===== src/rtl/cnn_act_pkg.sv =====
// Shared activation types and default sizes for the activation serializer slice.
package cnn_act_pkg;
    localparam int ACT_DATA_W = 8;
    localparam int ACT_OUT_CH = 16;
    localparam int ACT_DEPTH  = 4;

    typedef logic signed [ACT_DATA_W-1:0] act_t;
    typedef act_t act_vec_t [0:ACT_OUT_CH-1];
endpackage


===== src/rtl/act_serializer_if.sv =====
// Bus between the ReLU stage, the serializer and the feature-map writeback.
// Optional ACT_SERIALIZER_LAST_EN adds the out_last end-of-vector marker.
interface act_serializer_if
    import cnn_act_pkg::*;
#(
    parameter int DATA_W = ACT_DATA_W,
    parameter int OUT_CH = ACT_OUT_CH,
    parameter int DEPTH  = ACT_DEPTH
);
    // Upstream pushes without backpressure; downstream beat = out_valid && out_ready.
    logic signed [DATA_W-1:0]        in_data [0:OUT_CH-1];
    logic                            in_valid;
    logic signed [DATA_W-1:0]        out_data;
    logic [$clog2(OUT_CH)-1:0]       out_ch;
    logic                            out_valid;
    logic                            out_ready;
    logic                            overflow;
    logic [$clog2(DEPTH+1)-1:0]      level;
`ifdef ACT_SERIALIZER_LAST_EN
    logic                            out_last;
`endif

    modport master (
        output in_data, in_valid, out_ready,
        input  out_data, out_ch, out_valid, overflow, level
`ifdef ACT_SERIALIZER_LAST_EN
        , input out_last
`endif
    );

    modport slave (
        input  in_data, in_valid, out_ready,
        output out_data, out_ch, out_valid, overflow, level
`ifdef ACT_SERIALIZER_LAST_EN
        , output out_last
`endif
    );
endinterface


===== src/rtl/act_vec_fifo.sv =====
// Whole-vector FIFO; writes are refused when full, reads return one selected channel.
module act_vec_fifo
    import cnn_act_pkg::*;
#(
    parameter int DATA_W = ACT_DATA_W,
    parameter int OUT_CH = ACT_OUT_CH,
    parameter int DEPTH  = ACT_DEPTH
) (
    input  logic                          clk,
    input  logic                          rst,
    input  logic                          wr_en,
    input  logic signed [DATA_W-1:0]      wr_data [0:OUT_CH-1],
    input  logic                          rd_en,
    input  logic [$clog2(OUT_CH)-1:0]     rd_ch,
    output logic signed [DATA_W-1:0]      rd_elem,
    output logic [$clog2(DEPTH+1)-1:0]    level,
    output logic                          full,
    output logic                          empty
);
    localparam int PTR_W = $clog2(DEPTH);
    localparam int LVL_W = $clog2(DEPTH+1);

    logic signed [DATA_W-1:0] mem [0:DEPTH-1][0:OUT_CH-1];
    logic [PTR_W-1:0]         wr_ptr;
    logic [PTR_W-1:0]         rd_ptr;
    logic                     push;
    logic                     pop;

    assign full    = (level == LVL_W'(DEPTH));
    assign empty   = (level == '0);
    assign push    = wr_en && !full;
    assign pop     = rd_en && !empty;
    assign rd_elem = mem[rd_ptr][rd_ch];

    always_ff @(posedge clk) begin
        if (push) begin
            for (int i = 0; i < OUT_CH; i++) begin
                mem[wr_ptr][i] <= wr_data[i];
            end
        end
    end

    // DEPTH is a power of two, so the pointers wrap by plain overflow.
    always_ff @(posedge clk) begin
        if (rst) begin
            wr_ptr <= '0;
            rd_ptr <= '0;
            level  <= '0;
        end else begin
            if (push) wr_ptr <= wr_ptr + PTR_W'(1);
            if (pop)  rd_ptr <= rd_ptr + PTR_W'(1);
            case ({push, pop})
                2'b10:   level <= level + LVL_W'(1);
                2'b01:   level <= level - LVL_W'(1);
                default: level <= level;
            endcase
        end
    end
endmodule


===== src/rtl/act_serializer.sv =====
// Buffers parallel activation vectors and streams them one channel per beat.
// Define ACT_SERIALIZER_LAST_EN to drive out_last on the final channel of each vector.
module act_serializer
    import cnn_act_pkg::*;
#(
    parameter int DATA_W = ACT_DATA_W,
    parameter int OUT_CH = ACT_OUT_CH,
    parameter int DEPTH  = ACT_DEPTH
) (
    input  logic             clk,
    input  logic             rst,
    act_serializer_if.slave  bus
);
    localparam int CH_W = $clog2(OUT_CH);

    logic [CH_W-1:0]          ch_q;
    logic                     overflow_q;
    logic                     full;
    logic                     empty;
    logic                     beat;
    logic                     last_ch;
    logic                     pop;
    logic signed [DATA_W-1:0] rd_elem;

    assign last_ch = (ch_q == CH_W'(OUT_CH-1));
    assign beat    = bus.out_valid && bus.out_ready;
    assign pop     = beat && last_ch;

    act_vec_fifo #(
        .DATA_W (DATA_W),
        .OUT_CH (OUT_CH),
        .DEPTH  (DEPTH)
    ) u_fifo (
        .clk     (clk),
        .rst     (rst),
        .wr_en   (bus.in_valid),
        .wr_data (bus.in_data),
        .rd_en   (pop),
        .rd_ch   (ch_q),
        .rd_elem (rd_elem),
        .level   (bus.level),
        .full    (full),
        .empty   (empty)
    );

    // Drop decision uses the registered fullness, so a same-cycle pop does not rescue it.
    always_ff @(posedge clk) begin
        if (rst) begin
            ch_q       <= '0;
            overflow_q <= 1'b0;
        end else begin
            if (beat) ch_q <= last_ch ? '0 : ch_q + CH_W'(1);
            if (bus.in_valid && full) overflow_q <= 1'b1;
        end
    end

    assign bus.out_valid = !empty;
    assign bus.out_data  = rd_elem;
    assign bus.out_ch    = ch_q;
    assign bus.overflow  = overflow_q;
`ifdef ACT_SERIALIZER_LAST_EN
    assign bus.out_last  = bus.out_valid && last_ch;
`endif
endmodule

===== src/flat_wrapper.sv =====
// flat-port wrapper written by rule: the top's interface ports become plain ports
module act_serializer_flat import cnn_act_pkg::*;
#(
    parameter int DATA_W = ACT_DATA_W,
    parameter int OUT_CH = ACT_OUT_CH,
    parameter int DEPTH  = ACT_DEPTH
)
  (clk, rst, bus_in_data, bus_in_valid, bus_out_ready, bus_out_data, bus_out_ch, bus_out_valid, bus_overflow, bus_level);
  act_serializer_if #(.DATA_W(DATA_W), .OUT_CH(OUT_CH), .DEPTH(DEPTH)) bus_i ();
  input  logic clk;
  input  logic rst;
  input wire logic [$bits(bus_i.in_data)-1:0] bus_in_data;
  input wire logic [$bits(bus_i.in_valid)-1:0] bus_in_valid;
  input wire logic [$bits(bus_i.out_ready)-1:0] bus_out_ready;
  output wire logic [$bits(bus_i.out_data)-1:0] bus_out_data;
  output wire logic [$bits(bus_i.out_ch)-1:0] bus_out_ch;
  output wire logic [$bits(bus_i.out_valid)-1:0] bus_out_valid;
  output wire logic [$bits(bus_i.overflow)-1:0] bus_overflow;
  output wire logic [$bits(bus_i.level)-1:0] bus_level;
  assign bus_i.in_data = {>>{bus_in_data}};
  assign bus_i.in_valid = bus_in_valid;
  assign bus_i.out_ready = bus_out_ready;
  assign bus_out_data = bus_i.out_data;
  assign bus_out_ch = bus_i.out_ch;
  assign bus_out_valid = bus_i.out_valid;
  assign bus_overflow = bus_i.overflow;
  assign bus_level = bus_i.level;
  act_serializer #(.DATA_W(DATA_W), .OUT_CH(OUT_CH), .DEPTH(DEPTH)) u_core (.clk(clk), .rst(rst), .bus(bus_i));
endmodule

===== config.mk =====
export PLATFORM = ihp-sg13g2
export DESIGN_NAME = act_serializer_flat
export DESIGN_NICKNAME = d
export VERILOG_FILES = /design/src/rtl/cnn_act_pkg.sv /design/src/rtl/act_serializer_if.sv /design/src/rtl/act_vec_fifo.sv /design/src/rtl/act_serializer.sv /design/src/flat_wrapper.sv
export SDC_FILE = /design/constraint.sdc
export NUM_CORES = 1
export LEC_CHECK = 0
export BUFFER_PORTS_ARGS = -buffer_cell sg13g2_buf_2
export CAP_MARGIN = 0
export CORE_UTILIZATION = 54
export DETAILED_ROUTE_END_ITERATION = 7
export MAX_ROUTING_LAYER = Metal4
export PLACE_DENSITY = 0.78
export REMOVE_ABC_BUFFERS = 1
export SYNTH_ARGS = -nofsm -noshare
export SYNTH_HDL_FRONTEND = slang
export SYNTH_SLANG_ARGS = --single-unit

===== constraint.sdc =====
create_clock -name clk -period 1.06 [get_ports clk]
set_input_delay 0.053 -clock clk [delete_from_list [all_inputs] [get_ports clk]]
set_output_delay 0.053 -clock clk [all_outputs]
set_load 0.1 [all_outputs]

# == Yosys cells after proc, flatten, opt, wreduce, memory -nomap -nowiden ==
# Memory sizes are Yosys's and may differ from the RTL's. A register that Yosys moved wholly into a read port is not among the register bits.
# Cells that the tools add are included.
# Widths: inputs -> output; s select.
# word_totals
ff_bits,12
ramBits,512
inputBits,132
output_inout_bits,17
mem_count,1
# memory_table
name,depth,word_bits,rd,rd_clocked_by_memory_dff,write_ports,line,source
u_core.u_fifo.mem,4,128,1,1,1,act_vec_fifo.sv:23,logic signed [DATA_W-1:0] mem [0:DEPTH-1][0:OUT_CH-1];
# classes
add_sub_neg,5
order_cmp,1
n_eq_ne,4
n_mux,9
bitwise_logic,1
reduce_logical,9
# ops
operator,count
$bmux 8 s4,1
$mux 8,2
$pmux 3 s2,1
$ge 5x5->1 const B,1
$logic_and 1x1->1,5
$not 4->5,1
$add 2x1->2 const B,2
$add 4x1->4 const B,1
$eq 4x4->1 const B,1
$mux 2,2
$mux 4,1
$add 3x1->3 const B,1
$eq 3x3->1 const B,1
$logic_not 3->1,1
$sub 3x1->3 const B,1
$eq 2x1->1 const B,1
$eq 2x2->1 const B,1
$logic_not 1->1,2
$mux 1,2
$reduce_bool 2->1,1

# == Depth between registers and ports, before layout ==
# Gate-level depths: netlist of run 1.
# depth
depth_word,7
mapped_depth,9
mapped_depth_nobuf,5

# == By module ==
# A second synthesis of run 1 with hierarchy kept.
# hier_totals
cells_unflattened,1455
hier_area_um2,44690.2
# modules_own_cells
module,instances,cells_each,area_each_um2,seq_area_each_um2
act_vec_fifo,1,1430,44251.1,25523.2
act_serializer,1,25,439.1,244.9

# == Worst setup path after synthesis of run 1 ==
# No wires, ideal clock.
# synth_timing
path_kind,flip-flop to output port
start,"register u_core.ch_q[0], in the netlist u_core.bus.out_ch[0]"
end,output port bus_out_data[3]
t_arrival_ns,2.394
required_time_ns,1.007
slack_ns,-1.387
stages_incl_launch_ff,8
n_path_buf,3
cell_sequence,dfrbpq_1 buf_4 nor2b_1 buf_2 buf_2 a22oi_1 and3_1 nor4_1
# synth_between
elab_chain_len,4
# synth_rtl
item,line,source
"start, declared",act_serializer.sv:16,logic [CH_W-1:0] ch_q;
"start signal, assigned",act_serializer.sv:52,if (beat) ch_q <= last_ch ? '0 : ch_q + CH_W'(1);
$not 4->5 (implied by the code),act_vec_fifo.sv:33,assign rd_elem = mem[rd_ptr][rd_ch];
$bmux 8 s4,act_vec_fifo.sv:33,
$mux 8 (implied by the code) (2 in a row),act_vec_fifo.sv:33,
"end, declared",flat_wrapper.sv:15,output wire logic [$bits(bus_i.out_data)-1:0] bus_out_data;
# No other way between the ends. The select of a mux whose other input is x is not followed.

==> results of run 1 <==
-- routing by layer --
metal / global-route usage / up-vias / wire [um]
Metal1: - / 8139 / -
Metal2: 0.314 / 8255 / 57900
Metal3: 0.160 / 555 / 37700
Metal4: 0.00289 / 0 / 4270
Metal5: - / - / 0
-- registers in the layout, summed over array words and instances, names as in the netlist, named ones only --
signal and flops:
u_core.u_fifo.wr_ptr 2, u_core.u_fifo.level 3, u_core.u_fifo.rd_ptr 2, u_core.bus.overflow 1, u_core.bus.out_ch 4, u_core.u_fifo.mem 512
-- Yosys cell counts, drive strengths merged, types with 4 or more instances --
library cell  instances
nand2b                7
a221oi                7
nand3                21
and4                  6
nor2                 19
nor2b                 7
nor3                  6
and3                  4
nand2                23
buf                 124
mux2                537
and2                  5
dfrbpq              526
nand4                 5
o21ai                 9
a21oi                12
a22oi                34
xnor2                 8
mux4                124
inv                   7
-- logic make-up after synthesis --
kind of cell / synth area share
AO/OA/AOI/OAI: 0.0153
flip-flops: 0.570
XOR/XNOR: 0.00321
AND/OR/NAND/NOR: 0.0222
other: 0.000161
buffers and inverters: 0.0688
multiplexers: 0.320
-- worst max-delay path by stage --
stage | from | to | slack [ps]
after floorplan | register | bus_out_data[3] | -4900
after global placement | u_core.bus.out_ch[1] | bus_out_data[6] | -510
after detailed placement | u_core.bus.out_ch[1] | bus_out_data[6] | -510
after CTS | register | bus_out_data[0] | -720
after global routing | register | bus_out_data[6] | -950
final | register | bus_out_data[6] | -850
-- power breakdown --
part	internal, mW	total [mW]	switching [mW]
Combinational	6.64	10.3	3.64
Sequential	35.4	38.0	2.61
Clock	13.3	19.6	6.30
Total	55.3	67.9	12.6
-- cell type report --
type,count,area [sq um],area share
repair buffers,739,13400,0.210
inverters,7,39.9,0.000625
flip-flops and latches,526,25800,0.404
multi-input cells,843,16400,0.257
clock buffers,97,4400,0.0689
clock inverters,1,7.26,0.000114
tie cells,526,3820,0.0598
-- worst reg2reg max path, stage by stage (launching register included) --
cell	delay (ps)
dfrbpq_2	190
nor2_2	40
a21oi_2	120
buf_1	120
inv_2	40
nor3_2	140
buf_2	130
buf_8	80
buf_16	90
buf_8	70
mux2_1	180
-- stage by stage --
step / setup TNS (ps) / hold slack, ps / utilization
after floorplan: -1761440 / 106 / -
after global placement: -83700 / 194 / 0.638
after detailed placement: -92050 / 196 / 0.638
after CTS: -63070 / 12.8 / 0.757
after global routing: -125190 / 36.5 / 0.769
final: -92990 / 72.6 / 0.769
-- repair_timing --
action | CTS | global route
hold endpoints to repair | 515 | 0
gates resized for setup | 223 | 94
pin swaps | 26 | 39
setup buffers | 58 | 48
setup endpoints to repair | 532 | 534
hold buffers | 130 | 0
==> impl_results.md, run 1 <==
* Final cell count without fillers at roughly 2,700
* Global route overflow at 0
* Avg WL per Cell at around 36 um
* Largest voltage drop on the vdd net at around 30 mV
* CORE AREA at 83,000 sq um
* Number of buffers and inverters on the critical path at 3
* Maximum clock frequency at roughly 520 MHz
* Largest fanout on the critical path at 8
* CP Cell Sequence: buf_8, buf_8, mux4_1, nand2_1, nand4_1, o21ai_1, nor3_2, buf_16
* # port buffers at 148
* # placed instances at approximately 2,400
* Placed Area at about 53,000 sq um
* Violations in the final reports: fanout limit, setup timing
* Worst reg2reg path depth at 10
* Top cell by count, worst path: buf_8
* Via density per instance at just over 6
* DRC violation count after routing at 0
* Path class of the lowest-slack min-delay path: in -> reg
* Status: finished with violations
* # setup viols final at 529
* Standard cell with the maximum stage delay on the critical path: o21ai_1
* Placed wire-length estimate at around 61 mm
* Netlist cell types at 36
* Die area at about 110,000 sq um
* Cell type with the largest total area after synthesis: dfrbpq_1
* Row count at 76
* Worst Slack Setup Final at -848 ps
* Worst hold path cell count at 4
* Cell family with most CP delay: simple AND/OR/NAND/NOR gates
* Number of antenna violations at the first check in global routing at 0
* Commonest cells after routing, fill and taps aside: mux2_1, tiehi, dfrbpq_1
* Dominant synthesized flop cell: dfrbpq_1
* Commonest non-fill, non-tap cell in the layout: mux2_1
* Share of the yosys chip area belonging to registers at 0.570
* Number of clock buffers inserted by TritonCTS at 83
* Worst slew margin at 0.898
* Detailed router's first-iteration violation count at ~1,000
* Largest stage delay, worst path at 250 ps
* Register bit count reported by yosys at between 500 and 600
* Number of well taps at 0
* MaxCap Viol Count at 0
* Fin crit share at 1.80
* Startpoint of the lowest-slack hold path: bus_in_valid
* H-tree depth reported by CTS at 4
* Placer Congestion at just over 0.6
* First-pass GRT wire length at between 100 and 150 mm
* Reg clk slew, reported paths at 30 ps
* Crit. path cell count at 8
* Final Cell Area at 63,900 sq um
* Routed wire length at about 100 mm
* Reg2Reg Launch Point: u_core.u_fifo.level[1]
* Synthesized instance count at approximately 1,500
* CP required at 1010 ps
* Top area cells in the synthesized netlist: dfrbpq_1, mux2_1, mux4_1, buf_16, buf_8
* Arr. time, crit path at ~1900 ps
* Pre-CTS setup slack at -512 ps
* Syn Std Cell Area at 45,200 sq um
* Portion of synthesized cell area occupied by the leading cell type at 0.570
* Number of max-fanout violations in the final report at 1
* CTS tree: built
* Kind of capture point of the worst setup path: output port
* Antenna fix cells at 0
* Per-instance average area after synthesis at around 30 sq um
* Vertical die dimension at roughly 320 um
* Die boundary width at ~320 um
* Worst Path Class, Setup: reg -> out
* Number of filler cells placed in the layout at 2,530
* Power Total at a little under 70 mW
* Maximum number of pins on one net before global-route repair at 17
* I/O pin total at between 100 and 150
* Clock sink count at about 530
* Tightest Pin Transition at 255 ps
* Area growth from synthesis to layout at 41.3%
* Hold Fails Final Rpt at 0
* Final slew viol count at 0
* DR vias at between 15,000 and 20,000
* Root cell of the clock tree: buf_16
* Effective utilization at floorplan at 0.544
* Power per unit of standard cell area at roughly 1100 nW/um^2
* Minimum period implied by the final worst setup slack at 1910 ps
* Startpoint type of the worst setup path: register
* GR Util All Layers at 0.159
* Final setup skew at slightly below 9 ps
* Via count of the first global-routing pass at approximately 18,000
* Net count of the finished layout at 2,858
* Reg-to-reg slack, setup at -250 ps
* Share of cells above drive strength 1 at 0.199
* Synthesis Warnings at 1
* Leakage power at roughly 2000 nW
* Endpoint of the worst-slack reg-to-reg timing path: u_core.u_fifo.mem[2][110]
* Number of nets with antenna violations after routing at 0
* Hold worst-path end: u_core.u_fifo.level[2]
* Unrepaired setup endpoints after global routing: true
* Skew-Pair Late Insertion Delay at between 300 and 400 ps
* Total iterations of the first detailed-routing run at 5
* Clk buf depth at 3
Power figures use the tool's default switching activity.
==> inputs of run 2 (changes only) <==
--- a/config.mk
+++ b/config.mk
@@ -7,11 +7,10 @@
 export LEC_CHECK = 0
 export BUFFER_PORTS_ARGS = -buffer_cell sg13g2_buf_2
 export CAP_MARGIN = 0
-export CORE_UTILIZATION = 54
+export CORE_UTILIZATION = 55
 export DETAILED_ROUTE_END_ITERATION = 7
 export MAX_ROUTING_LAYER = Metal4
-export PLACE_DENSITY = 0.78
-export REMOVE_ABC_BUFFERS = 1
+export PLACE_DENSITY = 0.76
 export SYNTH_ARGS = -nofsm -noshare
 export SYNTH_HDL_FRONTEND = slang
 export SYNTH_SLANG_ARGS = --single-unit
==> constraint.sdc (replaced) <==
create_clock -name clk -period 1.8 [get_ports clk]
set_input_delay 0.09 -clock clk [delete_from_list [all_inputs] [get_ports clk]]
set_output_delay 0.09 -clock clk [all_outputs]
set_load 0.1 [all_outputs]
==> impl_results.md, run 2 (synthesis results as in run 1) <==
* First-pass GRT wire length at 128 mm (-10%)
* Number of nets with antenna violations after routing at 0 (unchanged)
* Number of clock buffers inserted by TritonCTS at 83 (unchanged)
* Worst Path Class, Setup: reg -> out
* Routed wire length at 84.6 mm (-15%)
* CORE AREA at 81,100 sq um (-2.3%)
* Fin crit share at 1.09
* # setup viols final at 8 (-98%)
* Placer Congestion at 0.601 (-0.60%)
* Area growth from synthesis to layout at 26.2%
* Minimum period implied by the final worst setup slack at ~2000 ps
* Clock sink count at 526 (unchanged)
* DR vias at 14,800 (-13%)
* Die area at 103,000 sq um (-1.6%)
* Metal3 wirelength from detailed routing at 36.7 mm (-2.6%)
* Path class of the lowest-slack min-delay path: in -> reg
* Reg-to-reg slack, setup at 150 ps (+400 ps)
* Die boundary width at 322 um (-0.82%)
* Register area at 25,800 sq um (about the same)
* Effective utilization at floorplan at 0.557 (+0.0128)
* Metal2 Wirelength at 46.7 mm (-19%)
* # placed instances at 2,249 (-7.2%)
* Number of well taps at 0 (unchanged)
* # port buffers at 148 (unchanged)
* CP required at 1710 ps (+700 ps)
* Arr. time, crit path at 1880 ps (+30 ps)
* Maximum number of pins on one net before global-route repair at 17 (unchanged)
* Hold Fails Final Rpt at 0 (unchanged)
* Tightest Pin Transition at 319 ps (+63.5 ps)
* Net count of the finished layout at 2,616 (-8.5%)
* Final slew viol count at 0 (unchanged)
* Final cell count without fillers at 2,497 (-8.8%)
* Largest fanout on the critical path at 6 (-2)
* Via density per instance at 5.92 (-4.3%)
* Reg clk slew, reported paths at 20 ps (about the same)
* Number of max-fanout violations in the final report at 1 (unchanged)
* Via count of the first global-routing pass at 16,700 (-6.8%)
* Root cell of the clock tree: buf_16
* Largest voltage drop on the vdd net at 8.91 mV (-70%)
* Global route overflow at 0 (unchanged)
* Avg WL per Cell at 33.9 um (-7.0%)
* Total iterations of the first detailed-routing run at 4 (-1)
* DRC violation count after routing at 0 (unchanged)
* Placed wire-length estimate at 63.4 mm (+3.5%)
* Detailed router's first-iteration violation count at 683 (-35%)
* Leakage power at 2040 nW (+2.3%)
* H-tree depth reported by CTS at 4 (unchanged)
* Multi-input gate area in the final layout at 16,400 sq um (about the same)
* I/O pin total at 149 (unchanged)
* Length of routed Metal4 wiring at 1.19 mm (-72%)
* Power per unit of standard cell area at 676 nW/um^2 (-36%)
* Top routing layer in use: Metal4
* Status: finished with violations
* Row count at 75 (-1.3%)
* Commonest non-fill, non-tap cell in the layout: mux2_1
* CTS tree: built
* Setup TNS after final layout at -853 ps (+92,130 ps)
* Vertical die dimension at 322 um (-0.82%)
* Share of cells above drive strength 1 at 0.163 (-0.0356)
* Endpoint of the worst-slack reg-to-reg timing path: u_core.u_fifo.mem[0][121]
* GR Util All Layers at 0.147 (-0.0119)
* Number of antenna violations at the first check in global routing at 0 (unchanged)
* Register with the most flip-flops: u_core.u_fifo.mem
* Commonest cells after routing, fill and taps aside: mux2_1, tiehi, dfrbpq_1
* Antenna fix cells at 0 (unchanged)
* Kind of capture point of the worst setup path: output port
* Worst slew margin at 0.873 (-0.0253)
* Largest register FFs at 512 (unchanged)
* Worst Hold Margin at 139 ps (+66.1 ps)
* Violations in the final reports: fanout limit, setup timing
* Number of filler cells placed in the layout at 3,190 (+26%)
* Skew-Pair Late Insertion Delay at 330 ps (about the same)
* Maximum clock frequency at ~510 MHz
* Clk buf depth at 3 (unchanged)
* Critical path destination: bus_out_data[5]
* Unrepaired setup endpoints after global routing: true
* Reg2Reg Launch Point: u_core.u_fifo.level[0]
* Final setup skew at 4.97 ps (-3.95 ps)
* Startpoint type of the worst setup path: register
* Worst reg2reg path depth at 7 (-3)
* Worst Slack Setup Final at -167 ps (+681 ps)
* MaxCap Viol Count at 0 (unchanged)
## run 2: through the flow
stage | power (mW) | setup slack [ps] | area [sq um] | utilization
floorplan | 25.4 | 0.00278 | 49000 | -
global placement | 26.7 | 18.4 | 49800 | 0.614
detailed placement | 26.9 | 42.7 | 49800 | 0.614
CTS | 38.6 | -196 | 56800 | 0.701
global route | 39.7 | -290 | 57000 | 0.703
finish | 38.6 | -167 | 57000 | 0.703
## run 2: worst min path at each step
| stage | from | endpoint | slack, ps | cells after the start |
|---|---|---|---|---|
| after floorplan | bus_in_data[0] | u_core.u_fifo.mem[0][0] | 220 | 1 |
| after global placement | rst | u_core.bus.overflow | 270 | 2 |
| after detailed placement | rst | u_core.u_fifo.level[1] | 280 | 2 |
| after CTS | bus_out_ready | u_core.bus.out_ch[0] | 110 | 4 |
| after global routing | bus_out_ready | u_core.bus.out_ch[0] | 130 | 4 |
| final | bus_out_ready | u_core.bus.out_ch[0] | 140 | 4 |
## run 2: layout make-up
| cell class | instances | area share |
|---|---|---|
| flip-flops and latches | 526 | 0.452 |
| multi-input cells | 843 | 0.287 |
| repair buffers | 497 | 0.116 |
| clock buffers | 97 | 0.0772 |
| tie cells | 526 | 0.0669 |
| inverters | 7 | 0.000700 |
| clock inverters | 1 | 0.000127 |
## run 2: critical path, stage by stage (launching register included)
cell and delay (ps):
dfrbpq_2 210, buf_8 100, buf_16 80, mux4_1 270
mux4_1 190, nor2b_2 110, a21oi_2 60, o21ai_1 260
buf_4 180, buf_16 90
## run 2: report_power, final
| group | internal (mW) | switching [mW] | total [mW] |
|---|---|---|---|
| combinational | 3.09 | 1.70 | 4.79 |
| sequential | 20.9 | 1.42 | 22.3 |
| clock | 7.82 | 3.67 | 11.5 |
| total | 31.8 | 6.80 | 38.6 |
## run 2: layer usage
layer | track usage | up-vias
Metal1 | - | 7624
Metal2 | 0.267 | 6997
Metal5 | - | -
Metal4 | 0.00119 | 0
Metal3 | 0.169 | 159
## run 2: what timing repair did
action,in CTS,in global routing
hold buffers,130,0
setup buffers,14,9
endpoints found under the hold margin,514,0
gates resized for setup,51,26
endpoints found under the setup margin,8,8
pin swaps,19,21
==> inputs of run 3 (changes only) <==
--- a/config.mk
+++ b/config.mk
@@ -5,12 +5,14 @@
 export SDC_FILE = /design/constraint.sdc
 export NUM_CORES = 1
 export LEC_CHECK = 0
-export BUFFER_PORTS_ARGS = -buffer_cell sg13g2_buf_2
+export ABC_AREA = 1
 export CAP_MARGIN = 0
 export CORE_UTILIZATION = 55
 export DETAILED_ROUTE_END_ITERATION = 7
+export DONT_BUFFER_PORTS = 1
 export MAX_ROUTING_LAYER = Metal4
-export PLACE_DENSITY = 0.76
+export PLACE_DENSITY = 0.73
 export SYNTH_ARGS = -nofsm -noshare
 export SYNTH_HDL_FRONTEND = slang
+export SYNTH_HIERARCHICAL = 1
 export SYNTH_SLANG_ARGS = --single-unit
==> impl_results.md, run 3 <==
* Status: finished with violations
* Violations in the final reports: fanout limit, setup timing
* MaxCap Viol Count at 0 (unchanged)
* Area growth from synthesis to layout at 21.4%
* Die area at 112,000 sq um (+8.2%)
* Kind of capture point of the worst setup path: output port
* Tightest Pin Transition at 509 ps (+190 ps)
* CTS tree: built
* GR Util All Layers at 0.163 (+0.0157)
* Final Cell Area at 59,900 sq um (+5.1%)
* Reg clk slew, reported paths at 20 ps (about the same)
* Largest voltage drop on the vdd net at 20.1 mV (+130%)
* Setup TNS after final layout at -393 ps (+460 ps)
* Power Total at 37.4 mW (-3.0%)
* Share of cells above drive strength 1 at 0.0800 (-0.0834)
* Global route overflow at 0 (unchanged)
* Effective utilization at floorplan at 0.560 (+0.00262)
* Layout Utilization at 0.680 (-0.0234)
* Maximum clock frequency at 523 MHz (+2.8%)
* Commonest non-fill, non-tap cell in the layout: nand2_1
* Synthesis Warnings at 5 (+4)
* Netlist cell types at 25 (-31%)
* Number of well taps at 0 (unchanged)
* Worst slew margin at 0.797 (-0.0758)
* Placed wire-length estimate at 77.0 mm (+22%)
* First-pass GRT wire length at 157 mm (+23%)
* DRC violation count after routing at 0 (unchanged)
* Largest stage delay, worst path at 210 ps (-60 ps)
* Avg WL per Cell at 25.4 um (-25%)
* Ranking of synthesized cells by instance count: nand2_1, o21ai_1, dfrbpq_1, nand3_1, inv_1
* Metal2 layer usage reported by global route at 0.289 (+0.0221)
* # setup viols final at 6 (-2)
* Busiest metal layer after global routing: Metal2
* Number of buffers and inverters on the critical path at 6 (+2)
* Detailed router's first-iteration violation count at 1,426 (+110%)
* Row count at 78 (+4.0%)
* Register with the most flip-flops: u_core/u_fifo/mem
* Placer Congestion at 0.608 (+1.1%)
* Cell type with the largest total area after synthesis: dfrbpq_1
* Via density per instance at 5.65 (-4.6%)
* Fin crit share at 1.06 (-0.0295)
* CP Cell Sequence: buf_8, buf_16, buf_16, buf_16, buf_1, a21oi_2, nand2_1, nand3_1, nand3_1, nand2_2, nand2_2, nand2_2, nand2_2, nand2_2, buf_8
* Commonest cells after routing, fill and taps aside: nand2_1, o21ai_1, tiehi
* Skew-Pair Late Insertion Delay at 350 ps (+20 ps)
* CORE AREA at 88,200 sq um (+8.7%)
* Number of nets with antenna violations after routing at 0 (unchanged)
* Hold Fails Final Rpt at 0 (unchanged)
* Dominant synthesized flop cell: dfrbpq_1
* Vertical die dimension at 335 um (+4.0%)
* Cell family with most CP delay: simple AND/OR/NAND/NOR gates
* Register bit count reported by yosys at 526 (unchanged)
* I/O pin total at 149 (unchanged)
* Routed wire length at 103 mm (+22%)
* CP required at 1710 ps (about the same)
* Top area cells in the synthesized netlist: dfrbpq_1, nand2_1, o21ai_1, nand3_1, buf_8
* # port buffers at 0 (-100%)
* Worst Path Class, Setup: reg -> out
* Portion of synthesized cell area occupied by the leading cell type at 0.522 (-0.0482)
* Leakage power at 2200 nW (+7.6%)
* Largest fanout on the critical path at 7 (+1)
* Net count of the finished layout at 4,180 (+60%)
* H-tree depth reported by CTS at 4 (unchanged)
* Clk buf depth at 3 (unchanged)
* Synthesized instance count at 3,124 (+110%)
* Per-instance average area after synthesis at 15.8 sq um (-48%)
* Top cell by count, worst path: nand2_2
* Arr. time, crit path at 1820 ps (-60 ps)
* Syn Std Cell Area at 49,400 sq um (+9.2%)
* Metal3 routing resource usage after global routing at 0.190 (+0.0218)
* Share of the yosys chip area belonging to registers at 0.522 (-0.0482)
* Placed Area at 52,300 sq um (+5.0%)
* Largest register FFs at 512 (unchanged)
* Number of clock buffers inserted by TritonCTS at 83 (unchanged)
* Antenna fix cells at 0 (unchanged)
* Number of antenna violations at the first check in global routing at 0 (unchanged)
* Number of max-fanout violations in the final report at 1 (unchanged)
* Final slew viol count at 0 (unchanged)
* Path class of the lowest-slack min-delay path: in -> reg
* Library cell with the highest instance count after synthesis: nand2_1
* Die boundary width at 335 um (+4.0%)
* Total iterations of the first detailed-routing run at 5 (+1)
* Number of filler cells placed in the layout at 4,167 (+31%)
* Clock sink count at 526 (unchanged)
* Minimum period implied by the final worst setup slack at 1910 ps (-53.1 ps)
* Root cell of the clock tree: buf_16
* Maximum number of pins on one net before global-route repair at 17 (unchanged)
* Worst Slack Setup Final at -113 ps (+53.1 ps)
* Final setup skew at 15.9 ps (+10.9 ps)
* Standard cell with the maximum stage delay on the critical path: dfrbpq_2
* Via count of the first global-routing pass at 23,000 (+38%)
* Unrepaired setup endpoints after global routing: true
* Metal4 Track Usage GR at 0.00265 (+0.00145)
* Power per unit of standard cell area at 624 nW/um^2 (-7.7%)
* Startpoint type of the worst setup path: register
* DR vias at 22,900 (+55%)
-- run 3: changes by cell type after synthesis, moves of 29 or more --
cell,before,now
a22oi_1,34,0
nand3b_1,1,31
buf_2,18,47
nand3_1,21,335
inv_1,6,245
nand2_1,22,855
buf_8,50,100
nor2_1,17,73
mux4_1,124,0
buf_4,14,64
mux2_1,537,0
o21ai_1,9,552
nand2b_1,7,157
a21oi_1,11,82
-- run 3: worst min-delay path: cells and delay by family --
| family | cells | cell delay (ps) |
|---|---|---|
| compound gates | 2 | 120 |
| buf+inv | 1 | 40 |
| simple gates | 1 | 120 |
-- run 3: what timing repair did --
| action | CTS | global route |
|---|---|---|
| pin swaps | 40 | 53 |
| gates resized for setup | 116 | 77 |
| endpoints found under the setup margin | 8 | 8 |
| hold buffers | 131 | 0 |
| setup buffers | 2 | 0 |
| endpoints found under the hold margin | 526 | 0 |
-- run 3: worst paths after layout --
kind                                                start  depth (start not counted)  slack, ps                   endpoint
worst max register to register     u_core/u_fifo/level[0]                         11        230    u_core/u_fifo/mem[3][3]
worst min register to register  u_core/u_fifo/mem[1][111]                          2        280  u_core/u_fifo/mem[1][111]
worst min-delay path                         bus_in_valid                          4        100    u_core/u_fifo/wr_ptr[1]
worst max-delay path                 u_core/bus.out_ch[0]                         15       -110            bus_out_data[4]
-- run 3: kinds of logic (layout without fill, tap and decap cells) --
kind of cell | after synthesis | after routing | synth area share
flip-flops | 526 | 526 | 0.522
XOR/XNOR | 1 | 1 | 0.000294
other | 2 | 526 | 0.000294
AND/OR/NAND/NOR | 1478 | 1478 | 0.241
buffers and inverters | 483 | 896 | 0.120
AO/OA/AOI/OAI | 634 | 634 | 0.117
-- run 3: per-stage QoR --
stage	hold slack (ps)	std cells	setup WS, ps
after floorplan	146	3648	115
after CTS	45.1	4059	-121
final	99.5	4061	-113
after detailed placement	150	3828	47.5
after global routing	52.9	4061	-258
after global placement	150	3827	96.6
-- run 3: power by group --
group | switching [mW] | total (mW) | internal (mW)
clock | 3.71 | 11.5 | 7.82
sequential | 1.04 | 20.8 | 19.7
combinational | 2.83 | 5.08 | 2.25
-- run 3: routing by layer --
layer	vias to the layer above	wire [um]
Metal1	11900	-
Metal2	10400	53200
Metal3	660	45700
Metal4	0	4350
Metal5	-	0
-- run 3: final cells by class --
class | instances | area [sq um] | share of cell area
tie | 526 | 3820 | 0.0637
multi-input combinational | 2113 | 17800 | 0.297
inverter | 250 | 1390 | 0.0232
clock buffer | 97 | 4400 | 0.0734
sequential | 526 | 25800 | 0.430
clock inverter | 1 | 7.26 | 0.000121
timing repair buffer | 548 | 6740 | 0.112
